Note: the PDK is modified. The flow below ran on IHP SG13G2 with a modified .lib file, in which the cells' delays, pin capacitances and power were randomly rescaled. The results are therefore not those of the original IHP SG13G2. The other PDK files (.lef, .gds, wire RC) are unchanged.

## src/rtl/mips_hilo_pkg.sv

```systemverilog
// Shared types for the HI/LO multiply/divide unit: op codes, FSM states and
// the iteration-counter width helper.
package mips_hilo_pkg;

   typedef enum logic [2:0] {
      OP_MULT  = 3'd0,
      OP_MULTU = 3'd1,
      OP_DIV   = 3'd2,
      OP_DIVU  = 3'd3,
      OP_MTHI  = 3'd4,
      OP_MTLO  = 3'd5,
      OP_RSV6  = 3'd6,
      OP_RSV7  = 3'd7
   } hilo_op_t;

   typedef enum logic [1:0] {
      ST_IDLE = 2'd0,
      ST_MUL  = 2'd1,
      ST_DIV  = 2'd2,
      ST_FIX  = 2'd3
   } hilo_state_t;

   localparam int HILO_WIDTH_DEFAULT = 32;
   localparam int HILO_CNT_W_DEFAULT = $clog2(HILO_WIDTH_DEFAULT);

   function automatic int hilo_cnt_w(input int width);
      return (width > 1) ? $clog2(width) : 1;
   endfunction

endpackage

```

## src/rtl/mips_hilo_iter_core.sv

```systemverilog
// Shared iterative datapath: one 2W-bit shift register and one adder that do
// either a shift-add multiply step or a restoring-divide step per cycle.
module mips_hilo_iter_core
   import mips_hilo_pkg::*;
#(
   parameter int WIDTH = HILO_WIDTH_DEFAULT
) (
   input  logic               clk,
   input  logic               reset,
   input  logic               en,
   input  logic               load,
   input  logic               step,
   input  logic               div_mode,
   input  logic [WIDTH-1:0]   load_lo,
   input  logic [WIDTH-1:0]   load_opnd,
   output logic [2*WIDTH-1:0] acc
);

   logic [WIDTH-1:0]   opnd;
   logic [WIDTH-1:0]   acc_hi;
   logic [WIDTH:0]     base;
   logic [WIDTH:0]     addend;
   logic               cin;
   logic [WIDTH+1:0]   sum;
   logic               ge;
   logic [2*WIDTH-1:0] acc_next;

   assign acc_hi = acc[2*WIDTH-1:WIDTH];

   // Divide subtracts via inverted addend plus carry-in; the carry out of the
   // extra top bit is the "partial remainder >= divisor" decision.
   always_comb begin
      base   = {1'b0, acc_hi};
      addend = {1'b0, opnd};
      cin    = 1'b0;
      if (div_mode) begin
         base   = {acc_hi, acc[WIDTH-1]};
         addend = ~{1'b0, opnd};
         cin    = 1'b1;
      end
      sum = {1'b0, base} + {1'b0, addend} + {{(WIDTH+1){1'b0}}, cin};
      ge  = sum[WIDTH+1];
      if (div_mode) begin
         if (ge)
            acc_next = {sum[WIDTH-1:0], acc[WIDTH-2:0], 1'b1};
         else
            acc_next = {base[WIDTH-1:0], acc[WIDTH-2:0], 1'b0};
      end else begin
         if (acc[0])
            acc_next = {sum[WIDTH:0], acc[WIDTH-1:1]};
         else
            acc_next = {1'b0, acc_hi, acc[WIDTH-1:1]};
      end
   end

   always_ff @(posedge clk or posedge reset) begin
      if (reset) begin
         acc  <= '0;
         opnd <= '0;
      end else if (en) begin
         if (load) begin
            acc  <= {{WIDTH{1'b0}}, load_lo};
            opnd <= load_opnd;
         end else if (step) begin
            acc  <= acc_next;
         end
      end
   end

endmodule

```

## src/rtl/mips_hilo_muldiv_unit.sv

```systemverilog
// HI/LO multiply/divide unit: FSM, sign handling, single-cycle op stage,
// HI/LO registers and the valid/ready/busy/done handshake.
//
// state | meaning
// IDLE  | op_ready high; accepts ops, single-cycle ops retire from here
// MUL   | one shift-add multiply step per enabled cycle, WIDTH steps
// DIV   | one restoring-divide step per enabled cycle, WIDTH steps
// FIX   | apply result signs, write HI/LO, return to IDLE
module mips_hilo_muldiv_unit
   import mips_hilo_pkg::*;
#(
   parameter int WIDTH     = HILO_WIDTH_DEFAULT,
   parameter bit FAST_MULT = 1'b0
) (
   input  logic             clk,
   input  logic             reset,
   input  logic             clk_enable,
   input  logic             op_valid,
   input  logic [2:0]       op_code,
   input  logic [WIDTH-1:0] op_a,
   input  logic [WIDTH-1:0] op_b,
   output logic             op_ready,
   output logic             busy,
   output logic             done,
   output logic             div_by_zero,
   output logic [WIDTH-1:0] hi,
   output logic [WIDTH-1:0] lo
);

   localparam int               CNT_W    = hilo_cnt_w(WIDTH);
   localparam logic [CNT_W-1:0] CNT_LAST = CNT_W'(WIDTH - 1);

   hilo_state_t        state, state_nx;
   hilo_op_t           op;
   logic [CNT_W-1:0]   cnt;
   logic               accept;
   logic               is_signed;
   logic               a_neg, b_neg;
   logic [WIDTH-1:0]   a_mag, b_mag;
   logic               iterating;

   logic               core_load, core_div;
   logic [WIDTH-1:0]   core_lo, core_opnd;
   logic [2*WIDTH-1:0] acc;
   logic               fix_div, neg_lo, neg_hi;
   logic [2*WIDTH-1:0] fix_prod;
   logic [2*WIDTH-1:0] fast_prod;

   logic               pn_valid, pn_whi, pn_wlo, pn_dbz;
   logic [WIDTH-1:0]   pn_hi, pn_lo;
   logic               p_valid, p_whi, p_wlo, p_dbz;
   logic [WIDTH-1:0]   p_hi, p_lo;

   logic               wr_done, wr_dbz, wr_hi, wr_lo;
   logic [WIDTH-1:0]   new_hi, new_lo;

   assign op        = hilo_op_t'(op_code);
   assign op_ready  = (state == ST_IDLE);
   assign busy      = (state != ST_IDLE);
   assign accept    = op_valid & op_ready & clk_enable;
   assign iterating = (state == ST_MUL) || (state == ST_DIV);

   assign is_signed = (op == OP_MULT) || (op == OP_DIV);
   assign a_neg     = is_signed & op_a[WIDTH-1];
   assign b_neg     = is_signed & op_b[WIDTH-1];
   assign a_mag     = a_neg ? -op_a : op_a;
   assign b_mag     = b_neg ? -op_b : op_b;

   // Sign-extended operands give the correct 2W-bit product modulo 2^2W for
   // both signed and unsigned multiplies.
   if (FAST_MULT) begin : g_fast
      logic [2*WIDTH-1:0] fa, fb;
      assign fa        = {{WIDTH{a_neg}}, op_a};
      assign fb        = {{WIDTH{b_neg}}, op_b};
      assign fast_prod = fa * fb;
   end else begin : g_iter_only
      assign fast_prod = '0;
   end

   mips_hilo_iter_core #(.WIDTH(WIDTH)) u_core (
      .clk       (clk),
      .reset     (reset),
      .en        (clk_enable),
      .load      (core_load),
      .step      (iterating),
      .div_mode  (core_div),
      .load_lo   (core_lo),
      .load_opnd (core_opnd),
      .acc       (acc)
   );

   always_comb begin
      state_nx  = state;
      core_load = 1'b0;
      core_div  = (state == ST_DIV);
      core_lo   = b_mag;
      core_opnd = a_mag;
      pn_valid  = 1'b0;
      pn_whi    = 1'b0;
      pn_wlo    = 1'b0;
      pn_dbz    = 1'b0;
      pn_hi     = op_a;
      pn_lo     = op_a;
      case (state)
         ST_IDLE: begin
            if (accept) begin
               case (op)
                  OP_MULT, OP_MULTU: begin
                     if (FAST_MULT) begin
                        pn_valid       = 1'b1;
                        pn_whi         = 1'b1;
                        pn_wlo         = 1'b1;
                        {pn_hi, pn_lo} = fast_prod;
                     end else begin
                        state_nx  = ST_MUL;
                        core_load = 1'b1;
                        core_div  = 1'b0;
                     end
                  end
                  OP_DIV, OP_DIVU: begin
                     if (op_b == '0) begin
                        pn_valid = 1'b1;
                        pn_dbz   = 1'b1;
                     end else begin
                        state_nx  = ST_DIV;
                        core_load = 1'b1;
                        core_div  = 1'b1;
                        core_lo   = a_mag;
                        core_opnd = b_mag;
                     end
                  end
                  OP_MTHI: begin
                     pn_valid = 1'b1;
                     pn_whi   = 1'b1;
                  end
                  OP_MTLO: begin
                     pn_valid = 1'b1;
                     pn_wlo   = 1'b1;
                  end
                  default: ;
               endcase
            end
         end
         ST_MUL, ST_DIV: begin
            if (cnt == CNT_LAST)
               state_nx = ST_FIX;
         end
         ST_FIX:  state_nx = ST_IDLE;
         default: state_nx = ST_IDLE;
      endcase
   end

   assign fix_prod = neg_lo ? -acc : acc;

   always_comb begin
      wr_done = 1'b0;
      wr_dbz  = 1'b0;
      wr_hi   = 1'b0;
      wr_lo   = 1'b0;
      new_hi  = p_hi;
      new_lo  = p_lo;
      if (state == ST_FIX) begin
         wr_done = 1'b1;
         wr_hi   = 1'b1;
         wr_lo   = 1'b1;
         if (fix_div) begin
            new_lo = neg_lo ? -acc[WIDTH-1:0] : acc[WIDTH-1:0];
            new_hi = neg_hi ? -acc[2*WIDTH-1:WIDTH] : acc[2*WIDTH-1:WIDTH];
         end else begin
            new_lo = fix_prod[WIDTH-1:0];
            new_hi = fix_prod[2*WIDTH-1:WIDTH];
         end
      end else if (p_valid) begin
         wr_done = 1'b1;
         wr_dbz  = p_dbz;
         wr_hi   = p_whi;
         wr_lo   = p_wlo;
      end
   end

   always_ff @(posedge clk or posedge reset) begin
      if (reset) begin
         state   <= ST_IDLE;
         cnt     <= '0;
         fix_div <= 1'b0;
         neg_lo  <= 1'b0;
         neg_hi  <= 1'b0;
      end else if (clk_enable) begin
         state <= state_nx;
         cnt   <= (iterating && cnt != CNT_LAST) ? cnt + CNT_W'(1) : '0;
         if (core_load) begin
            fix_div <= core_div;
            neg_lo  <= a_neg ^ b_neg;
            neg_hi  <= a_neg;
         end
      end
   end

   // Single-cycle ops are staged for one edge so they retire at accept+1.
   always_ff @(posedge clk or posedge reset) begin
      if (reset) begin
         p_valid <= 1'b0;
         p_whi   <= 1'b0;
         p_wlo   <= 1'b0;
         p_dbz   <= 1'b0;
         p_hi    <= '0;
         p_lo    <= '0;
      end else if (clk_enable) begin
         p_valid <= pn_valid;
         p_whi   <= pn_whi;
         p_wlo   <= pn_wlo;
         p_dbz   <= pn_dbz;
         p_hi    <= pn_hi;
         p_lo    <= pn_lo;
      end
   end

   always_ff @(posedge clk or posedge reset) begin
      if (reset) begin
         hi          <= '0;
         lo          <= '0;
         done        <= 1'b0;
         div_by_zero <= 1'b0;
      end else if (clk_enable) begin
         if (wr_hi) hi <= new_hi;
         if (wr_lo) lo <= new_lo;
         done        <= wr_done;
         div_by_zero <= wr_dbz;
      end
   end

endmodule

```

## config.mk

```make
export PLATFORM = ihp-sg13g2
export DESIGN_NAME = mips_hilo_muldiv_unit
export DESIGN_NICKNAME = d
export VERILOG_FILES = /design/src/rtl/mips_hilo_pkg.sv /design/src/rtl/mips_hilo_iter_core.sv /design/src/rtl/mips_hilo_muldiv_unit.sv
export SDC_FILE = /design/constraint.sdc
export NUM_CORES = 1
export LEC_CHECK = 0
export ABC_AREA = 0
export BUFFER_PORTS_ARGS = -buffer_cell sg13g2_buf_4
export CAP_MARGIN = 20
export CORE_MARGIN = 18
export CORE_UTILIZATION = 55
export CTS_CLUSTER_SIZE = 7
export DETAILED_ROUTE_END_ITERATION = 12
export LIB_FILES = /design/modified/sg13g2_stdcell_typ_1p20V_25C.lib
export PLACE_DENSITY = 0.77
export SLEW_MARGIN = 20
export SYNTH_ARGS = -nofsm -noshare
export SYNTH_HDL_FRONTEND = slang
export SYNTH_SLANG_ARGS = --single-unit
```

## constraint.sdc

```tcl
create_clock -name clk -period 6.45 [get_ports clk]
set_input_delay 0.645 -clock clk [delete_from_list [all_inputs] [get_ports clk]]
set_output_delay 0.645 -clock clk [all_outputs]
set_load 0.02 [all_outputs]
```

## ihp-sg13g2_excerpts/config.mk

```make
# Excerpt of ihp-sg13g2/config.mk
# The design's config.mk overrides what is set with ?=.
export DONT_USE_CELLS += \
sg13g2_lgcp_1 \
sg13g2_sighold \
sg13g2_slgcp_1 \
sg13g2_dfrbp_2
export CORE_MARGIN ?= 17.5
export PLACE_DENSITY ?= 0.65
export MIN_ROUTING_LAYER    ?= Metal2
export MAX_ROUTING_LAYER    ?= Metal5
```

## ihp-sg13g2_excerpts/tech.lef

```lef
# Excerpt of ihp-sg13g2/lef/sg13g2_tech.lef
LAYER Metal1
  TYPE ROUTING ;
  DIRECTION HORIZONTAL ;
  PITCH 0.42 ;
  WIDTH 0.16 ;
END Metal1
LAYER Metal2
  TYPE ROUTING ;
  DIRECTION VERTICAL ;
  PITCH 0.48 ;
  WIDTH 0.20 ;
END Metal2
LAYER Metal3
  TYPE ROUTING ;
  DIRECTION HORIZONTAL ;
  PITCH 0.42 ;
  WIDTH 0.20 ;
END Metal3
LAYER Metal4
  TYPE ROUTING ;
  DIRECTION VERTICAL ;
  PITCH 0.48 ;
  WIDTH 0.20 ;
END Metal4
LAYER Metal5
  TYPE ROUTING ;
  DIRECTION HORIZONTAL ;
  PITCH 0.42 ;
  WIDTH 0.20 ;
END Metal5
# Excerpt of ihp-sg13g2/lef/sg13g2_stdcell.lef
SITE CoreSite
  CLASS CORE ;
  SIZE 0.48 BY 3.78 ;
END CoreSite
```

## ihp-sg13g2_excerpts/setRC.tcl

```tcl
# Excerpt of ihp-sg13g2/setRC.tcl
# Resistance in kohm and capacitance in pF, per um of wire. Final timing uses extracted values instead.
set_layer_rc -layer Metal2 -resistance 2.53519E-03 -capacitance 1.69121E-04
set_layer_rc -layer Metal3 -resistance 1.54329E-03 -capacitance 1.82832E-04
set_layer_rc -layer Metal4 -resistance 6.31424E-04 -capacitance 1.66454E-04
set_layer_rc -layer Metal5 -resistance 6.84051E-04 -capacitance 8.57431E-05
set_wire_rc -signal -resistance 2.07259E-03 -capacitance 1.73072E-04
set_wire_rc -clock -resistance 2.48603E-03 -capacitance 1.44812E-04
```

## ihp-sg13g2_excerpts/modified/cells.lib

```liberty
/* modified .lib: these are not the original PDK's values */
/* Excerpt of the modified library that the flow read. Cells: for some kinds of gate, the type with
   the most instances after synthesis of the first run. Some cells of the worst setup path after
   layout of the first run are included. Delay tables are given for some arcs of that path, cut to
   the rows and columns near its slews and loads. Of an arc's conditions, only those that set its
   delay on the path are kept. The other tables are samples, cut to their first index points.
   Everything else is left out. */
/* /design/modified/sg13g2_stdcell_typ_1p20V_25C.lib (modified) */
library (sg13g2_stdcell_typ_1p20V_25C) {
  delay_model : table_lookup;
  capacitive_load_unit (1,pf);
  leakage_power_unit : "1pW";
  time_unit : "1ns";
  voltage_unit : "1V";
  input_threshold_pct_fall : 50;
  input_threshold_pct_rise : 50;
  nom_voltage : 1.2;
  output_threshold_pct_fall : 50;
  output_threshold_pct_rise : 50;
  slew_lower_threshold_pct_fall : 20;
  slew_lower_threshold_pct_rise : 20;
  slew_upper_threshold_pct_fall : 80;
  slew_upper_threshold_pct_rise : 80;
  power_lut_template (POWER_7x7ds1) {
    variable_1 : input_transition_time;
    variable_2 : total_output_net_capacitance;
  }
  lu_table_template (TIMING_DELAY_7x7ds1) {
    variable_1 : input_net_transition;
    variable_2 : total_output_net_capacitance;
  }
  power_lut_template (passive_POWER_7x1ds1) {
    variable_1 : input_transition_time;
  }
  cell (sg13g2_a21oi_1) {
    area : 9.072;
    cell_leakage_power : 108.753;
    pin (Y) {
      direction : "output";
      function : "!((A1*A2)+B1)";
      max_capacitance : 0.3;
    }
    pin (A1) {
      direction : "input";
      capacitance : 0.0030742;
    }
    pin (A2) {
      direction : "input";
      capacitance : 0.00311048;
    }
    pin (B1) {
      direction : "input";
      capacitance : 0.00293586;
    }
  }
  cell (sg13g2_a221oi_1) {
    area : 14.5152;
    pin (Y) {
      direction : "output";
      function : "!((A1*A2)+(B1*B2)+C1)";
      max_capacitance : 0.3;
      timing () {
        related_pin : "B1";
        timing_sense : negative_unate;
        timing_type : combinational;
        when : "(A1 * !A2 * B2 * !C1)";
        cell_fall (TIMING_DELAY_7x7ds1) {
          index_1 ("0.3294, 0.6408, 1.263");
          index_2 ("0.001, 0.0234, 0.039");
          values ( \
            "0.112744, 0.251753, 0.322848", \
            "0.147631, 0.332191, 0.42164", \
            "0.19281, 0.445777, 0.563806" \
          );
        }
      }
    }
    pin (A1) {
      direction : "input";
      capacitance : 0.00302588;
    }
    pin (A2) {
      direction : "input";
      capacitance : 0.00306252;
    }
    pin (B1) {
      direction : "input";
      capacitance : 0.00298302;
    }
    pin (B2) {
      direction : "input";
      capacitance : 0.003081;
    }
    pin (C1) {
      direction : "input";
      capacitance : 0.00291302;
    }
  }
  cell (sg13g2_and2_1) {
    area : 9.072;
    cell_leakage_power : 103.208;
    pin (X) {
      direction : "output";
      function : "(A*B)";
      max_capacitance : 0.3;
      timing () {
        related_pin : "A";
        timing_sense : positive_unate;
        timing_type : combinational;
        cell_rise (TIMING_DELAY_7x7ds1) {
          index_1 ("0.0186, 0.0966, 0.174");
          index_2 ("0.001, 0.0234, 0.039");
          values ( \
            "0.0563529, 0.11482, 0.151967", \
            "0.0837141, 0.143008, 0.180091", \
            "0.101669, 0.161666, 0.198941" \
          );
        }
      }
    }
    pin (A) {
      direction : "input";
      capacitance : 0.00244086;
    }
    pin (B) {
      direction : "input";
      capacitance : 0.00243468;
    }
  }
  cell (sg13g2_buf_1) {
    area : 7.2576;
    cell_leakage_power : 77.2219;
    pin (X) {
      direction : "output";
      function : "A";
      max_capacitance : 0.3;
      timing () {
        related_pin : "A";
        timing_sense : positive_unate;
        timing_type : combinational;
        cell_fall (TIMING_DELAY_7x7ds1) {
          index_1 ("0.0966, 0.174, 0.3294, 0.6408, 1.263");
          index_2 ("0.001, 0.0234, 0.039");
          values ( \
            "0.0863361, 0.143557, 0.178856", \
            "0.106475, 0.165099, 0.200507", \
            "0.134052, 0.196535, 0.231848", \
            "0.170357, 0.239645, 0.274993", \
            "0.214428, 0.295836, 0.332469" \
          );
        }
      }
    }
    pin (A) {
      direction : "input";
      capacitance : 0.00172018;
    }
  }
  cell (sg13g2_dfrbpq_1) {
    area : 48.9888;
    cell_leakage_power : 372.677;
    pin (Q) {
      direction : "output";
      function : "IQ";
      max_capacitance : 0.3;
      timing () {
        related_pin : "CLK";
        timing_sense : non_unate;
        timing_type : rising_edge;
        cell_rise (TIMING_DELAY_7x7ds1) {
          index_1 ("0.0186, 0.0966");
          index_2 ("0.001, 0.0234, 0.039");
          values ( \
            "0.212584, 0.301316, 0.360226", \
            "0.263681, 0.353195, 0.412262" \
          );
        }
      }
    }
    pin (CLK) {
      direction : "input";
      capacitance : 0.00229883;
      internal_power () {
        rise_power (passive_POWER_7x1ds1) {
          index_1 ("0.0186, 0.0966, 0.174");
          values ( \
            "0.0132562, 0.0127926, 0.0128243" \
          );
        }
      }
    }
    pin (D) {
      direction : "input";
      capacitance : 0.00117828;
    }
    pin (RESET_B) {
      direction : "input";
      capacitance : 0.00422193;
    }
    ff (IQ,IQN) {
      clear : "RESET_B'";
      clocked_on : "CLK";
      next_state : "D";
    }
  }
  cell (sg13g2_inv_1) {
    area : 5.4432;
    cell_leakage_power : 43.4722;
    pin (Y) {
      direction : "output";
      function : "!(A)";
      max_capacitance : 0.3;
      timing () {
        related_pin : "A";
        timing_sense : negative_unate;
        timing_type : combinational;
        cell_rise (TIMING_DELAY_7x7ds1) {
          index_1 ("0.0186, 0.0966");
          index_2 ("0.001, 0.0234, 0.039");
          values ( \
            "0.0242663, 0.100178, 0.151202", \
            "0.0470034, 0.150307, 0.203364" \
          );
        }
      }
    }
    pin (A) {
      direction : "input";
      capacitance : 0.0029248;
    }
  }
  cell (sg13g2_mux2_1) {
    area : 18.144;
    cell_leakage_power : 197.071;
    pin (X) {
      direction : "output";
      function : "(!S*A0)+(S*A1)";
      max_capacitance : 0.3;
      timing () {
        related_pin : "A0";
        timing_sense : positive_unate;
        timing_type : combinational;
        cell_rise (TIMING_DELAY_7x7ds1) {
          index_1 ("0.0186, 0.0966, 0.174");
          index_2 ("0.001, 0.0234");
          values ( \
            "0.0762072, 0.144328", \
            "0.110464, 0.178905", \
            "0.133775, 0.203078" \
          );
        }
      }
    }
    pin (A0) {
      direction : "input";
      capacitance : 0.00247469;
    }
    pin (A1) {
      direction : "input";
      capacitance : 0.0025673;
    }
    pin (S) {
      direction : "input";
      capacitance : 0.00449478;
    }
  }
  cell (sg13g2_nand2_1) {
    area : 7.2576;
    cell_leakage_power : 95.0574;
    pin (Y) {
      direction : "output";
      function : "!(A*B)";
      max_capacitance : 0.3;
      timing () {
        related_pin : "B";
        timing_sense : negative_unate;
        timing_type : combinational;
        cell_fall (TIMING_DELAY_7x7ds1) {
          index_1 ("0.0966, 0.174");
          index_2 ("0.001, 0.0234, 0.039");
          values ( \
            "0.0722302, 0.199723, 0.277729", \
            "0.0895052, 0.237594, 0.319442" \
          );
        }
      }
    }
    pin (A) {
      direction : "input";
      capacitance : 0.00297251;
    }
    pin (B) {
      direction : "input";
      capacitance : 0.00306746;
    }
  }
  cell (sg13g2_nor2_1) {
    area : 7.2576;
    cell_leakage_power : 99.5082;
    pin (Y) {
      direction : "output";
      function : "!(A+B)";
      max_capacitance : 0.3;
    }
    pin (A) {
      direction : "input";
      capacitance : 0.00258458;
    }
    pin (B) {
      direction : "input";
      capacitance : 0.0024812;
    }
  }
  cell (sg13g2_nor3_2) {
    area : 16.3296;
    pin (Y) {
      direction : "output";
      function : "!(A+B+C)";
      max_capacitance : 0.6;
      timing () {
        related_pin : "B";
        timing_sense : negative_unate;
        timing_type : combinational;
        cell_rise (TIMING_DELAY_7x7ds1) {
          index_1 ("0.0186, 0.0966");
          index_2 ("0.0468, 0.078");
          values ( \
            "0.342132, 0.516439", \
            "0.37908, 0.554076" \
          );
        }
      }
    }
    pin (A) {
      direction : "input";
      capacitance : 0.00489574;
    }
    pin (B) {
      direction : "input";
      capacitance : 0.00488903;
    }
    pin (C) {
      direction : "input";
      capacitance : 0.00473607;
    }
  }
  cell (sg13g2_o21ai_1) {
    area : 9.072;
    cell_leakage_power : 82.316;
    pin (Y) {
      direction : "output";
      function : "!((A1+A2)*B1)";
      max_capacitance : 0.3;
      timing () {
        related_pin : "A2";
        timing_sense : negative_unate;
        timing_type : combinational;
        cell_rise (TIMING_DELAY_7x7ds1) {
          index_1 ("0.0186, 0.0966");
          index_2 ("0.001, 0.0234, 0.039, 0.0648, 0.108");
          values ( \
            "0.0444477, 0.164437, 0.246039, 0.380842, 0.605913", \
            "0.066802, 0.191514, 0.273384, 0.408277, 0.633866" \
          );
        }
      }
      internal_power () {
        related_pin : "B1";
        rise_power (POWER_7x7ds1) {
          index_1 ("0.0186, 0.0966, 0.174");
          index_2 ("0.001, 0.0234");
          values ( \
            "0.00217494, 0.00283448", \
            "0.00197797, 0.00253137", \
            "0.0021684, 0.00234559" \
          );
        }
      }
    }
    pin (A1) {
      direction : "input";
      capacitance : 0.00293325;
    }
    pin (A2) {
      direction : "input";
      capacitance : 0.00290632;
    }
    pin (B1) {
      direction : "input";
      capacitance : 0.00279238;
    }
  }
  cell (sg13g2_or2_1) {
    area : 9.072;
    cell_leakage_power : 112.597;
    pin (X) {
      direction : "output";
      function : "(A+B)";
      max_capacitance : 0.3;
    }
    pin (A) {
      direction : "input";
      capacitance : 0.00222187;
    }
    pin (B) {
      direction : "input";
      capacitance : 0.00206741;
    }
  }
  cell (sg13g2_or4_1) {
    area : 14.5152;
    pin (X) {
      direction : "output";
      function : "(A+B+C+D)";
      max_capacitance : 0.3;
      timing () {
        related_pin : "A";
        timing_sense : positive_unate;
        timing_type : combinational;
        cell_fall (TIMING_DELAY_7x7ds1) {
          index_1 ("0.0186, 0.0966, 0.174");
          index_2 ("0.001, 0.0234");
          values ( \
            "0.197504, 0.28969", \
            "0.225261, 0.317423", \
            "0.245283, 0.338109" \
          );
        }
      }
    }
    pin (A) {
      direction : "input";
      capacitance : 0.00232906;
    }
    pin (B) {
      direction : "input";
      capacitance : 0.00224744;
    }
    pin (C) {
      direction : "input";
      capacitance : 0.00221795;
    }
    pin (D) {
      direction : "input";
      capacitance : 0.00214406;
    }
  }
  cell (sg13g2_xnor2_1) {
    area : 14.5152;
    cell_leakage_power : 136.337;
    pin (Y) {
      direction : "output";
      function : "!(A^B)";
      max_capacitance : 0.3;
      timing () {
        related_pin : "B";
        timing_sense : positive_unate;
        timing_type : combinational;
        when : "A";
        cell_fall (TIMING_DELAY_7x7ds1) {
          index_1 ("0.0966, 0.174");
          index_2 ("0.001, 0.0234, 0.039");
          values ( \
            "0.0925226, 0.175883, 0.232702", \
            "0.111026, 0.195416, 0.252215" \
          );
        }
      }
      internal_power () {
        related_pin : "B";
        rise_power (POWER_7x7ds1) {
          index_1 ("0.0186, 0.0966, 0.174");
          index_2 ("0.001, 0.0234");
          values ( \
            "0.00914786, 0.00910984", \
            "0.00876009, 0.00894139", \
            "0.00876651, 0.00895742" \
          );
        }
      }
    }
    pin (A) {
      direction : "input";
      capacitance : 0.00387904;
    }
    pin (B) {
      direction : "input";
      capacitance : 0.00351093;
    }
  }
}
```

Results with the modified .lib:
After elaboration in Yosys (flattened, before gate mapping)
Cells that the tools add are included.
{ "word_totals": {"regBits": 208, "in_bits": 71, "word_cells": 121} }
{ "op_classes": {"n_addsub": 8, "eq_ne": 14, "n_mux": 60, "bitwise": 6, "n_reduce_logical": 17} }
{ "op_table": {"columns": ["op", "n"], "rows": [
  ["$mux 32", 16],
  ["$mux 64", 6],
  ["$neg 32->32", 4],
  ["$mux 33", 2],
  ["$neg 64->64", 1],
  ["$add 33x33->34", 1],
  ["$add 34x1->34", 1],
  ["$not 32->33", 1],
  ["$logic_not 32->1", 1],
  ["$mux 1", 27],
  ["$reduce_and 2->1", 4],
  ["$reduce_or 2->1", 4],
  ["$eq 3x2->1 const B", 2],
  ["$eq 3x3->1 const B", 2],
  ["$mux 2", 3],
  ["$pmux 1 s2", 3],
  ["$pmux 2 s3", 1],
  ["$add 5x1->5 const B", 1],
  ["$eq 5x5->1 const B", 1],
  ["$mux 5", 1],
  ["$ne 5x5->1 const B", 1],
  ["$reduce_and 5->1", 1],
  ["$and 1x1->1", 4],
  ["$eq 2x2->1 const B", 2],
  ["13 further kinds", 15]
]} }

Depth between registers and ports, before layout
Gate-level depths: netlist of the first run.
{ "depth": {"ltp_word": 12, "mapped_depth": 23, "ltp_nobuf": 14} }

Modules after synthesis
Synthesis of the first run repeated with hierarchy kept, for this count alone.
{ "hier_totals": {"cells_unflattened": 2471, "area_unflattened_um2": 33134.3} }
{ "by_module_without_submodules": {"columns": ["mod", "instances", "cells_per_inst", "area_each_um2"], "rows": [
  ["mips_hilo_muldiv_unit", 1, 1277, 17481.7],
  ["mips_hilo_iter_core", 1, 1194, 15652.6]
]} }

Least setup slack after synthesis of the first run
No wires, ideal clock.
{ "synth_path": {"path_type": "input-to-reg", "from": "input op_b[0]", "to": "register u_core.acc[57]", "setup_ns": 0.162, "arrival_time_ns": 3.095, "required_time_ns": 6.288, "path_slack_ns": 3.193, "path_stages": 22, "n_path_buf": 9, "cell_sequence": "buf_2 or4_1 buf_2 nor3_2 buf_4 and4_1 buf_2 buf_4 buf_4 buf_4 o21ai_1 and3_1 nor4_1 a21oi_1 a21oi_1 nand3_1 o21ai_1 buf_4 buf_4 mux2_1 o21ai_1 o21ai_1"} }
{ "synth_between": {"elab_chain_cells": 12, "elab_cells_between_ends": 21, "classes_between": "2 x add/sub; 16 x mux; 3 x reduce/logical"} }
{ "synth_lines": {"columns": ["element", "line_no", "source"], "rows": [
  ["start, declared", "mips_hilo_muldiv_unit.sv:21", "input logic [WIDTH-1:0] op_b,"],
  ["$logic_not 32->1 (*)", "mips_hilo_muldiv_unit.sv:121", "if (op_b == '0) begin"],
  ["$mux 1", "mips_hilo_muldiv_unit.sv:121", null],
  ["$pmux 1 s2", "mips_hilo_muldiv_unit.sv:107", "case (op)"],
  ["$mux 1", "mips_hilo_muldiv_unit.sv:106", "if (accept) begin"],
  ["$mux 1", "mips_hilo_muldiv_unit.sv:104", "case (state)"],
  ["$mux 33", "mips_hilo_iter_core.sv:36", "if (div_mode) begin"],
  ["$add 33x33->34", "mips_hilo_iter_core.sv:41", "sum = {1'b0, base} + {1'b0, addend} + {{(WIDTH+1){1'b0}}, cin};"],
  ["$add 34x1->34", "mips_hilo_iter_core.sv:41", null],
  ["$mux 64 (on tied branches)", "mips_hilo_iter_core.sv:49, mips_hilo_iter_core.sv:44", null],
  ["$mux 64", "mips_hilo_iter_core.sv:43", "if (div_mode) begin"],
  ["$mux 64", "mips_hilo_iter_core.sv:64", "end else if (step) begin"],
  ["$mux 64", "mips_hilo_iter_core.sv:61", "if (load) begin"],
  ["end signal, assigned", "mips_hilo_iter_core.sv:62", "acc <= {{WIDTH{1'b0}}, load_lo};"],
  ["end signal, assigned", "mips_hilo_iter_core.sv:65", "acc <= acc_next;"],
  ["end, declared", "mips_hilo_iter_core.sv:16", "output logic [2*WIDTH-1:0] acc"]
]} }
Every way passes the cells marked *; elsewhere a longest branch is shown, timed or not. The select of a mux whose other input is x is not followed.
A chain may end at the register's enable or synchronous reset.

Worst setup path after layout of the first run
{ "layout_path": {"from": "input op_b[0]", "to": "register u_core.acc[32]"} }
Same word-level chain as after synthesis.

Cells and area after synthesis of the first run, for the excerpt's cell types
{ "synth_cell_usage": {"columns": ["cell_type", "n", "area_um2"], "rows": [
  ["o21ai_1", 268, 2431.3],
  ["buf_1", 267, 1937.8],
  ["nand2_1", 239, 1734.6],
  ["dfrbpq_1", 208, 10189.7],
  ["a21oi_1", 202, 1832.5],
  ["nor2_1", 193, 1400.7],
  ["xnor2_1", 134, 1945.0],
  ["mux2_1", 106, 1923.3],
  ["inv_1", 91, 495.3],
  ["a221oi_1", 53, 769.3],
  ["and2_1", 42, 381.0],
  ["or2_1", 27, 244.9],
  ["or4_1", 7, 101.6],
  ["nor3_2", 3, 49.0],
  ["other types (24)", 504, 5840.8],
  ["total", 2344, 31276.9]
]} }

Worst setup path after layout of the first run, arc by arc
Extracted parasitics: loads include the wires, and delays are computed at the effective capacitance, not at the whole load.
{ "layout_path_start": {"path_type": "input-to-reg", "input_arrival_ns": 0.6450} }
{ "layout_arcs": {"columns": ["cell_type", "pins", "edges", "input_wire_delay_ns", "input_transition_ns", "load_cap_pF", "cell_delay_ns", "out_arrival_ns"], "rows": [
  ["buf_4", "A->X", "fall->fall", 0.0000, 0.0001, 0.0251, 0.0708, 0.7158],
  ["or4_1", "A->X", "fall->fall", 0.0002, 0.0325, 0.0164, 0.2658, 0.9819],
  ["nor3_2", "B->Y", "fall->rise", 0.0002, 0.0914, 0.0468, 0.3759, 1.3580],
  ["nand4_1", "A->Y", "rise->fall", 0.0011, 0.4019, 0.0464, 0.6996, 2.0587],
  ["buf_1", "A->X", "fall->fall", 0.0019, 0.6654, 0.0316, 0.2601, 2.3207],
  ["buf_1", "A->X", "fall->fall", 0.0005, 0.1114, 0.0337, 0.1706, 2.4918],
  ["nand3_1", "C->Y", "fall->rise", 0.0002, 0.1112, 0.0080, 0.1096, 2.6017],
  ["a21oi_1", "A2->Y", "rise->fall", 0.0001, 0.0805, 0.0085, 0.0904, 2.6921],
  ["nor4_1", "A->Y", "fall->rise", 0.0001, 0.0723, 0.0144, 0.3724, 3.0646],
  ["a221oi_1", "B1->Y", "rise->fall", 0.0002, 0.3681, 0.0188, 0.2316, 3.2964],
  ["a21oi_1", "A1->Y", "fall->rise", 0.0001, 0.1818, 0.0100, 0.1338, 3.4304],
  ["nand3_1", "C->Y", "rise->fall", 0.0002, 0.1004, 0.0047, 0.1297, 3.5603],
  ["o21ai_1", "A2->Y", "fall->rise", 0.0000, 0.0963, 0.0463, 0.3107, 3.8710],
  ["buf_1", "A->X", "rise->rise", 0.0013, 0.3598, 0.0422, 0.2619, 4.1342],
  ["buf_1", "A->X", "rise->rise", 0.0008, 0.1800, 0.0205, 0.1649, 4.2998],
  ["buf_1", "A->X", "rise->rise", 0.0002, 0.0934, 0.0384, 0.1914, 4.4914],
  ["nand2_1", "B->Y", "rise->fall", 0.0006, 0.1636, 0.0074, 0.1283, 4.6204],
  ["xnor2_1", "B->Y", "fall->fall", 0.0001, 0.1060, 0.0057, 0.1122, 4.7327],
  ["o21ai_1", "A2->Y", "fall->rise", 0.0000, 0.0632, 0.0024, 0.0649, 4.7976]
]} }
{ "layout_path_end": {"arrival_time_ns": 4.7976, "required_time_ns": 6.5409, "path_slack_ns": 1.7433} }

Results with the modified .lib:
==> metrics.md, run 1 <==
| Metric | Value |
|---|---|
| CTS Buf Count | `39` |
| Period minus WS final | `4710 ps` |
| Final #Nets | `2,516` |
| Largest net degree at the start of global routing | `9` |
| Finished Cell Area | `34,000 sq um` |
| Pwr Density | `246 nW/um^2` |
| Launching element type of the critical path | `input port` |
| Hold Path Class | `reg -> reg` |
| Hold_buf cts | `0` |
| Post-CTS sizing | `0` |
| IO Count | `139` |
| Critical Path Sink Type | `flip-flop` |
| RSZ-0062 raised after global routing | `no` |
| Fraction of layout cells with a size suffix above 1 | `8.42%` |
| Via density | `7.32` |
| Worst hold slack | `357 ps` |
| Mapped cell area | `31,300 sq um` |
| Hold Fails Final Rpt | `0` |
| First-pass DRT Iterations | `5` |
| Final setup viols | `0` |
| Final TNS setup | `0 ps` |
| Cell Rows | `62` |
| DR iter-0 viols | `1,626` |
| Via count | `17,900` |
| CP dominant cell by count | `buf_1` |
| Routed len/inst | `33.8 microns` |
| Placed Cells incl. Taps | `2,404` |
| Max-slew violations | `0` |
| Total GRT Usage | `13.8%` |
| Clock-pin transition on the worst setup and hold timing paths | `20 ps` |
| Yosys reg bits | `208` |
| Congestion Overflow GR | `0` |
| WP data arrival | `4800 ps` |
| Seq/Total Area, Yosys | `32.6%` |
| Clock sink count | `208` |
| CTS Buffer Depth | `3` |
| Worst-Skew Late Latency | `280 ps` |
| Clock skew | `9.29 ps` |
| Core ar. | `55,800 sq um` |
| CP max stage cell | `nand4_1` |
| Max-fanout violation count | `0` |
| YS warnings | `1` |
| Area grow syn2layout | `8.65%` |
| First-pass GRT wire length | `123 mm` |
| Cell depth of the worst setup path | `19` |
| CTS tree | `built` |
| Lkg Pwr | `1270 nW` |
| CP max stage delay | `700 ps` |
| Most frequent cells in the layout | `o21ai_1 (268), buf_1 (247), nand2_1 (239)` |
| Peak supply drop | `6080 uV` |
| Tapcell Cnt | `0` |
| DRC | `0` |
| Chip Height | `274 microns` |
| Root Buffer | `buf_8` |
| R2R depth | `18` |
| Number of max-cap violations | `0` |
| X dimension of the die | `274 microns` |
| Max_slew headroom | `70.1%` |
| Net Count, Synth | `2,415` |
| RD Place Congestion | `0.602` |
| Post-DRT Antenna Nets | `0` |
| Reg-to-reg setup timing slack | `2180 ps` |
| HPWL Detailed | `67.2 mm` |
| Cells along the critical path | `buf_4 > or4_1 > nor3_2 > nand4_1 > buf_1 > buf_1 > nand3_1 > a21oi_1 > nor4_1 > a221oi_1 > a21oi_1 > nand3_1 > o21ai_1 > buf_1 > buf_1 > buf_1 > nand2_1 > xnor2_1 > o21ai_1` |
| Count of input and output buffers | `138` |
| Buffers & Inverters on Critical Path | `6` |
| Average size of a mapped cell | `13.3 sq um` |
| Outcome | `finished, final reports clean` |
| Final critical-path share of the clock period | `73.0%` |
| Gate Count Post-Synth | `2,344` |
| Worst-Margin Slew | `751 ps` |
| Design Power | `8.35 mW` |
| Max Fclk | `212 MHz` |
| Max FO, Critical Path | `8` |
| Leading cell type in the layout, fill and taps excluded | `o21ai_1` |
| Die Area | `75,300 sq um` |
| Initial antenna violation count | `0` |
| Number of global-route vias before repair | `16,700` |
| Initial core utilization | `56.1%` |
| CP delay by family, top | `simple AND/OR/NAND/NOR gates` |
| Max H-tree Level | `3` |
| Placed instance area | `32,300 sq um` |
| Worst r2r src | `state[1]` |
| Req. time, crit path | `6540 ps` |
| Worst R2R End | `u_core.acc[32]` |
| Fin cells | `2,446` |
| Post-synth cell types | `38` |
| Main flop type after synthesis | `dfrbpq_1` |
| Total wire length | `82.6 mm` |
| Crit path from | `op_b[0]` |
| Critical path capture point | `u_core.acc[32]` |
| Post CTS Setup Buffer Count | `0` |
| Hold Path Depth | `2` |
| N_diodes | `0` |
| CP Class | `in -> reg` |
-- flip-flops by register name (all words and copies together), names as in the netlist, 2 cells and up --
name / flops
u_core.acc: 64
state: 2
p_lo: 32
hi: 32
cnt: 5
lo: 32
u_core.opnd: 32
-- power by group --
group	internal, mW	switching (mW)
Sequential	2.93	0.361
Clock	1.11	0.370
Combinational	1.56	2.02
-- area by class of cell --
| class | count | area (sq um) |
|---|---|---|
| fillers | 2927 | 21800 |
| multi-input cells | 1719 | 17800 |
| flip-flops and latches | 208 | 10200 |
| repair buffers | 385 | 3800 |
| clock buffers | 41 | 1660 |
| inverters | 92 | 503 |
| clock inverters | 1 | 7.26 |
-- synth_stat cells (25+ instances only) --
cell type	instances	area [sq um]
mux2_1	106	1920
inv_1	91	495
and2_1	42	381
o21ai_1	268	2430
or2_1	27	245
dfrbpq_1	208	10200
nand3_1	53	481
a21oi_1	202	1830
nor2b_1	27	245
nor2_1	193	1400
a22oi_1	89	966
nand2_1	239	1730
nor4_1	25	272
xor2_1	42	610
buf_1	267	1940
a221oi_1	53	769
buf_2	26	236
nor3_1	51	463
nand4_1	29	316
nand2b_1	30	272
xnor2_1	134	1950
-- stage by stage --
step / util [%] / setup WS (ps)
finish: 60.9 / 1740
global route: 60.9 / 1470
CTS: 60.9 / 1890
detailed placement: 57.9 / 1580
global placement: 57.9 / 1850
floorplan: - / 1860
-- logic make-up (layout without fill, tap and decap cells) --
logic type | after synthesis | count (layout) | share of synthesized area [%]
simple gates | 797 | 797 | 22.3
compound gates | 639 | 639 | 20.3
xor+xnor | 176 | 176 | 8.17
mux | 107 | 107 | 6.21
buf+inv | 417 | 519 | 10.4
flops | 208 | 208 | 32.6
-- worst min-delay path, delay by kind of cell (launching register included) --
kind	cells	cell delay [ps]
AO/OA/AOI/OAI	1	30
flip-flops	1	230
AND/OR/NAND/NOR	1	50
-- per-layer routing --
metal	routed length [microns]	vias to the layer above	track usage (%)
Metal2	37600	8440	33.3
Metal3	37200	1086	22.2
Metal1	-	8345	-
Metal5	420	-	0.0767
Metal4	7340	32	0.996
-- worst min path at each step --
stage                          startpoint              end  slack, ps
after floorplan                    cnt[3]           cnt[3]        330
after global placement    u_core.opnd[14]  u_core.opnd[14]        340
after detailed placement            p_wlo            p_wlo        350
after CTS                           p_wlo            p_wlo        360
after global routing                hi[5]            hi[5]        370
final                              hi[15]           hi[15]        360
No activity file was read; power rests on OpenSTA's default activity.
==> run 2, diff against run 1 <==
==> constraint.sdc (replaced) <==
create_clock -name clk -period 4.85 [get_ports clk]
set_input_delay 0.485 -clock clk [delete_from_list [all_inputs] [get_ports clk]]
set_output_delay 0.485 -clock clk [all_outputs]
set_load 0.02 [all_outputs]
Results with the modified .lib:
==> run 2 against run 1 <==
Effect of this change: final cell count is 0.45% higher; non-clock buffer count is 11 higher; count of clock-buffer cells in the layout stayed put; via count is 0.35% lower; critical path type is now reg -> reg; critical endpoint is now hi[28]; largest cell class unchanged.
==> metrics.md, run 2 (synthesis results as in run 1) <==
| Metric | Value |
|---|---|
| Outcome | `finished, final reports clean (unchanged)` |
| Final critical-path share of the clock period | `82.7%` |
| Core ar. | `55,800 sq um (unchanged)` |
| Die Area | `75,300 sq um (unchanged)` |
| Worst-Skew Late Latency | `280 ps (about the same)` |
| Post-CTS sizing | `0 (unchanged)` |
| Most frequent cells in the layout | `o21ai_1 (268), buf_1 (254), nand2_1 (239) (was o21ai_1 (268), buf_1 (247), nand2_1 (239))` |
| Initial antenna violation count | `0 (unchanged)` |
| CP max stage cell | `nand4_1 (unchanged)` |
| Clock skew | `12.3 ps (was 9.29 ps)` |
| RSZ-0062 raised after global routing | `no (unchanged)` |
| Initial core utilization | `56.1% (unchanged)` |
| Max H-tree Level | `3 (unchanged)` |
| Worst hold slack | `357 ps (about the same)` |
| Hold_buf cts | `0 (unchanged)` |
| Lkg Pwr | `1270 nW (about the same)` |
| Count of input and output buffers | `138 (unchanged)` |
| Via count | `17,800 (was 17,900)` |
| CP max stage delay | `500 ps (was 700 ps)` |
| Number of global-route vias before repair | `17,000 (was 16,700)` |
| Max reg flops | `64 (unchanged)` |
| Routed len/inst | `33.7 microns (was 33.8 microns)` |
| Placed Cells incl. Taps | `2,415 (was 2,404)` |
| Root Buffer | `buf_8 (unchanged)` |
| Area grow syn2layout | `8.93% (was 8.65%)` |
| Finished Cell Area | `34,100 sq um (was 34,000 sq um)` |
| Hold Path Class | `reg -> reg (unchanged)` |
| CTS tree | `built (unchanged)` |
| Max-fanout violation count | `0 (unchanged)` |
| Number of max-cap violations | `0 (unchanged)` |
| DRC | `0 (unchanged)` |
| Fin cells | `2,457 (was 2,446)` |
| Clock sink count | `208 (unchanged)` |
| Final TNS setup | `0 ps (unchanged)` |
| Max FO, Critical Path | `7 (was 8)` |
| Final #Nets | `2,527 (was 2,516)` |
| Placed instance area | `32,400 sq um (was 32,300 sq um)` |
| CP dominant cell by count | `nor4_2 (was buf_1)` |
| Tapcell Cnt | `0 (unchanged)` |
| Launching element type of the critical path | `flip-flop (was input port)` |
| CTS Buf Count | `39 (unchanged)` |
| Congestion Overflow GR | `0 (unchanged)` |
| Reg-to-reg setup timing slack | `840 ps (was 2180 ps)` |
| Worst-Margin Slew | `608 ps (was 751 ps)` |
| CP Class | `reg -> reg (was in -> reg)` |
| DR iter-0 viols | `1,697 (was 1,626)` |
| Max_slew headroom | `75.7% (was 70.1%)` |
| Final setup viols | `0 (unchanged)` |
| Largest net degree at the start of global routing | `9 (unchanged)` |
| Leading cell type in the layout, fill and taps excluded | `o21ai_1 (unchanged)` |
| Post CTS Setup Buffer Count | `0 (unchanged)` |
| Fraction of layout cells with a size suffix above 1 | `8.55% (was 8.42%)` |
| Cells along the critical path | `or4_1 > nor4_2 > nand4_1 > nor4_2 > nand4_1 > o21ai_1 > nand3_1 > nor4_2 > and3_1 > and3_1 > nor2_1 > xnor2_1 > a221oi_1 (was buf_4 > or4_1 > nor3_2 > nand4_1 > buf_1 > buf_1 > nand3_1 > a21oi_1 > nor4_1 > a221oi_1 > a21oi_1 > nand3_1 > o21ai_1 > buf_1 > buf_1 > buf_1 > nand2_1 > xnor2_1 > o21ai_1)` |
| Chip Height | `274 microns (unchanged)` |
| Req. time, crit path | `4930 ps (was 6540 ps)` |
| IO Count | `139 (unchanged)` |
| WP data arrival | `4090 ps (was 4800 ps)` |
| Biggest register | `u_core.acc (unchanged)` |
| X dimension of the die | `274 microns (unchanged)` |
| Cell Rows | `62 (unchanged)` |
| Post-DRT Antenna Nets | `0 (unchanged)` |
| Pwr Density | `327 nW/um^2 (was 246 nW/um^2)` |
| Total GRT Usage | `13.9% (was 13.8%)` |
| First-pass DRT Iterations | `7 (was 5)` |
| Max Fclk | `249 MHz` |
| CTS Buffer Depth | `3 (unchanged)` |
| First-pass GRT wire length | `124 mm (was 123 mm)` |
| Total wire length | `82.9 mm (was 82.6 mm)` |
| Max-slew violations | `0 (unchanged)` |
| RD Place Congestion | `0.594 (was 0.602)` |
| HPWL Detailed | `67.7 mm (was 67.2 mm)` |
| Peak supply drop | `8420 uV (was 6080 uV)` |
| Period minus WS final | `4010 ps` |
| Critical Path Sink Type | `flip-flop (unchanged)` |
| Via density | `7.26 (was 7.32)` |
| Hold Fails Final Rpt | `0 (unchanged)` |
| Clock-pin transition on the worst setup and hold timing paths | `30 ps (was 20 ps)` |
| N_diodes | `0 (unchanged)` |
## run 2: final timing paths
| kind | from | endpoint | depth (start not counted) |
|---|---|---|---|
| max reg2reg | u_core.acc[0] | hi[28] | 13 |
| max in group asynchronous | reset | u_core.opnd[27] | 8 |
| min in group asynchronous | reset | p_lo[16] | 2 |
| max | u_core.acc[0] | hi[28] | 13 |
| min reg2reg | cnt[3] | cnt[3] | 1 |
| min | cnt[3] | cnt[3] | 1 |
## run 2: area by class of cell
| type | count | area [sq um] |
|---|---|---|
| Timing Repair Buffer | 396 | 3880 |
| Multi-Input combinational cell | 1719 | 17800 |
| Sequential cell | 208 | 10200 |
| Inverter | 92 | 503 |
| Clock inverter | 1 | 7.26 |
| Fill cell | 2937 | 21700 |
| Clock buffer | 41 | 1660 |
## run 2: routing by layer
| layer | global-route usage, % | vias to the layer above | wire length (microns) |
|---|---|---|---|
| Metal2 | 32.5 | 8324 | 36100 |
| Metal4 | 1.73 | 29 | 8500 |
| Metal1 | - | 8392 | - |
| Metal3 | 22.4 | 1095 | 37700 |
| Metal5 | 0.253 | - | 591 |
## run 2: through the flow
stage / power, mW / setup slack [ps] / util [%]
after floorplan: 7.65 / 421 / -
after global placement: 8.92 / 913 / 58.1
after detailed placement: 9.04 / 845 / 58.1
after CTS: 11.0 / 982 / 61.1
after global routing: 11.6 / 573 / 61.1
final: 11.1 / 841 / 61.1
## run 2: where the power goes
part           switching (mW)  internal [mW]
sequential              0.485           3.89
combinational            2.70           2.09
clock                   0.492           1.47
total                    3.68           7.46
## run 2: critical path, delay by kind of cell, from the launching register on
kind	cells	cell delay, ps
AOI/OAI and AO/OA	2	470
xor gates and xnor gates	1	140
DFF	1	350
and+or+nand+nor	10	2860
==> run 3, diff against run 2 <==
--- a/config.mk
+++ b/config.mk
@@ -13,7 +13,7 @@
 export CTS_CLUSTER_SIZE = 7
 export DETAILED_ROUTE_END_ITERATION = 12
 export LIB_FILES = /design/modified/sg13g2_stdcell_typ_1p20V_25C.lib
-export PLACE_DENSITY = 0.77
+export PLACE_DENSITY = 0.8
 export SLEW_MARGIN = 20
 export SYNTH_ARGS = -nofsm -noshare
 export SYNTH_HDL_FRONTEND = slang
==> constraint.sdc (replaced) <==
create_clock -name clk -period 3.25 [get_ports clk]
set_input_delay 0.325 -clock clk [delete_from_list [all_inputs] [get_ports clk]]
set_output_delay 0.325 -clock clk [all_outputs]
set_load 0.02 [all_outputs]
Results with the modified .lib:
==> run 3 against run 2 <==
Effect of this change: cell area is 1.6% higher; global-route usage is essentially flat; worst setup slack got worse by 700 ps; die area stayed put; clock skew up 4.3 ps; final cell count rose by 2.7%; register-to-register slack got worse by 680 ps; first-iteration DRC count is 1.4% lower; hold slack lost 110 ps; non-clock buffer count grew 67; via count rose by 2.0%; largest cell class unchanged; largest power group unchanged; highest routed layer unchanged.
==> metrics.md, run 3 (synthesis results as in run 1) <==
| Metric | Value |
|---|---|
| CTS tree | `built (unchanged)` |
| CP max stage delay | `270 ps (was 500 ps)` |
| First-pass DRT Iterations | `5 (was 7)` |
| Int Power | `11.3 mW (was 7.46 mW)` |
| Buffers & Inverters on Critical Path | `5 (was 0)` |
| Core ar. | `55,800 sq um (unchanged)` |
| Worst R2R End | `u_core.acc[42] (was hi[28])` |
| CTS Buf Count | `39 (unchanged)` |
| Lkg Pwr | `1240 nW (was 1270 nW)` |
| Post-Place Worst Slack | `-76.6 ps (was 845 ps)` |
| Sw Ratio | `32.9% (was 33.0%)` |
| CP max stage cell | `or4_1 (was nand4_1)` |
| Worst-Skew Late Latency | `290 ps (was 280 ps)` |
| N_diodes | `0 (unchanged)` |
| R2R depth | `18 (was 13)` |
| Fraction of layout cells with a size suffix above 1 | `9.03% (was 8.55%)` |
| Pwr Density | `485 nW/um^2 (was 327 nW/um^2)` |
| Peak supply drop | `11,700 uV (was 8420 uV)` |
| Post-DRT Antenna Nets | `0 (unchanged)` |
| Count of input and output buffers | `138 (unchanged)` |
| DR iter-0 viols | `1,674 (was 1,697)` |
| Worst r2r src | `state[0] (was u_core.acc[0])` |
| Final critical-path share of the clock period | `95.7%` |
| Worst hold path endpoint | `p_whi (was cnt[3])` |
| Max Fclk | `322 MHz` |
| Total wire length | `83.2 mm (was 82.9 mm)` |
| Logic pwr share | `43.9% (was 43.0%)` |
| Cells along the critical path | `buf_4 > or4_1 > nor3_2 > buf_1 > and4_1 > buf_2 > buf_1 > nor4_1 > a21o_1 > nor4_1 > o21ai_1 > and3_1 > nor4_2 > buf_1 > nor3_1 > nor4_2 > nand2_1 > o21ai_1 > a21o_1 (was or4_1 > nor4_2 > nand4_1 > nor4_2 > nand4_1 > o21ai_1 > nand3_1 > nor4_2 > and3_1 > and3_1 > nor2_1 > xnor2_1 > a221oi_1)` |
| Number of global-route vias before repair | `17,100 (was 17,000)` |
| Max FO, Critical Path | `8 (was 7)` |
| Outcome | `finished, final reports clean (unchanged)` |
| HPWL Detailed | `68.3 mm (was 67.7 mm)` |
| Max H-tree Level | `3 (unchanged)` |
| CTS Buffer Depth | `3 (unchanged)` |
| Tapcell Cnt | `0 (unchanged)` |
| Max reg flops | `64 (unchanged)` |
| Number of max-cap violations | `0 (unchanged)` |
| Area grow syn2layout | `10.6% (was 8.93%)` |
| IO Count | `139 (unchanged)` |
| First-pass GRT wire length | `124 mm (about the same)` |
| Hold Path Class | `in -> reg (was reg -> reg)` |
| Initial antenna violation count | `0 (unchanged)` |
| Via count | `18,200 (was 17,800)` |
| Period minus WS final | `3110 ps` |
| Reg-to-reg setup timing slack | `160 ps (was 840 ps)` |
| RD Place Congestion | `0.610 (was 0.594)` |
| CP dominant cell by count | `buf_1 (was nor4_2)` |
| Root Buffer | `buf_8 (unchanged)` |
| Part of the power in registers | `38.7% (was 39.3%)` |
| Via density | `7.21 (was 7.26)` |
| Placed instance area | `32,900 sq um (was 32,400 sq um)` |
| Final #Nets | `2,594 (was 2,527)` |
| Routed len/inst | `33.0 microns (was 33.7 microns)` |
| Req. time, crit path | `3380 ps (was 4930 ps)` |
| X dimension of the die | `274 microns (unchanged)` |
| Post-route worst setup slack | `141 ps (was 841 ps)` |
| Final setup viols | `0 (unchanged)` |
| Worst-Margin Slew | `533 ps (was 608 ps)` |
| Hold Fails Final Rpt | `0 (unchanged)` |
| Launching element type of the critical path | `input port (was flip-flop)` |
| WP data arrival | `3240 ps (was 4090 ps)` |
| Critical Path Sink Type | `flip-flop (unchanged)` |
| Hold Path Depth | `2 (was 1)` |
| Clock network power share | `17.4% (was 17.7%)` |
| Cell Rows | `62 (unchanged)` |
| Final core utilization | `62.0% (was 61.1%)` |
| CP delay by family, top | `simple AND/OR/NAND/NOR gates (unchanged)` |
| Max_slew headroom | `78.8% (was 75.7%)` |
| Chip Height | `274 microns (unchanged)` |
| Max-slew violations | `0 (unchanged)` |
| Psw | `5.51 mW (was 3.68 mW)` |
| Biggest register | `u_core.acc (unchanged)` |
| Total GRT Usage | `13.9% (about the same)` |
| Most frequent cells in the layout | `buf_1 (306), o21ai_1 (268), nand2_1 (239) (was o21ai_1 (268), buf_1 (254), nand2_1 (239))` |
| Clock skew | `16.6 ps (was 12.3 ps)` |
| Initial core utilization | `56.1% (unchanged)` |
| Congestion Overflow GR | `0 (unchanged)` |
| Hold_buf cts | `0 (unchanged)` |
| Critical hold path startpoint | `op_code[0] (was cnt[3])` |
| Clock sink count | `208 (unchanged)` |
| Max-fanout violation count | `0 (unchanged)` |
| Design Power | `16.8 mW (was 11.1 mW)` |
| CP Class | `in -> reg (was reg -> reg)` |
| Die Area | `75,300 sq um (unchanged)` |
| Finished Cell Area | `34,600 sq um (was 34,100 sq um)` |
| Leading cell type in the layout, fill and taps excluded | `buf_1 (was o21ai_1)` |
| Largest net degree at the start of global routing | `9 (unchanged)` |
| Clock-pin transition on the worst setup and hold timing paths | `20 ps (was 30 ps)` |
| DRC | `0 (unchanged)` |
| Final TNS setup | `0 ps (unchanged)` |
-- run 3: changes by cell type in the layout (fill, tap and decap cells not counted) --
cell,previous run,this run
buf_1,254,306
buf_2,4,19
inv_1,91,90
inv_2,2,3
nor4_1,25,23
nor4_2,12,14
-- run 3: per-layer routing --
metal	track usage [%]	part of all wire (%)	wire length (microns)	vias up
Metal5	0.275	0.95	787	-
Metal4	1.31	9.5	7930	40
Metal2	33.1	45	37400	8495
Metal3	22.3	45	37100	1148
Metal1	-	-	-	8513
-- run 3: worst max path at each step --
stage | endpoint | cells past startpoint | slack, ps | start
floorplan | u_core.acc[57] | 22 | 310 | op_b[0]
global placement | u_core.acc[34] | 20 | 70 | op_b[18]
detailed placement | u_core.acc[34] | 19 | -80 | op_b[0]
CTS | u_core.acc[42] | 18 | 200 | state[0]
global route | u_core.acc[58] | 17 | -20 | op_b[0]
finish | u_core.acc[42] | 19 | 140 | op_b[0]
-- run 3: final cells by class --
cell class | count | area, sq um
multi-input cells | 1719 | 17900
clock buffers | 41 | 1660
repair buffers | 463 | 4400
flip-flops and latches | 208 | 10200
inverters | 92 | 504
clock inverters | 1 | 7.26
fillers | 2878 | 21200
-- run 3: power groups by stage --
stage / clock network [mW] / logic [mW] / registers, mW
after floorplan: 0 / 5.16 / 6.21
after global placement: 0 / 6.95 / 6.47
after detailed placement: 0 / 7.14 / 6.50
after CTS: 2.90 / 7.20 / 6.48
after global routing: 2.99 / 7.96 / 6.58
final: 2.92 / 7.36 / 6.50
-- run 3: timing repair --
action | CTS | global route
setup buffers | 0 | 5
endpoints found under the setup margin | 0 | 20
resized for setup | 0 | 3
-- run 3: per-stage QoR --
stage	std cells	hold slack, ps
finish	2524	243
global route	2524	208
CTS	2519	215
detailed placement	2477	344
global placement	2477	344
floorplan	2344	328
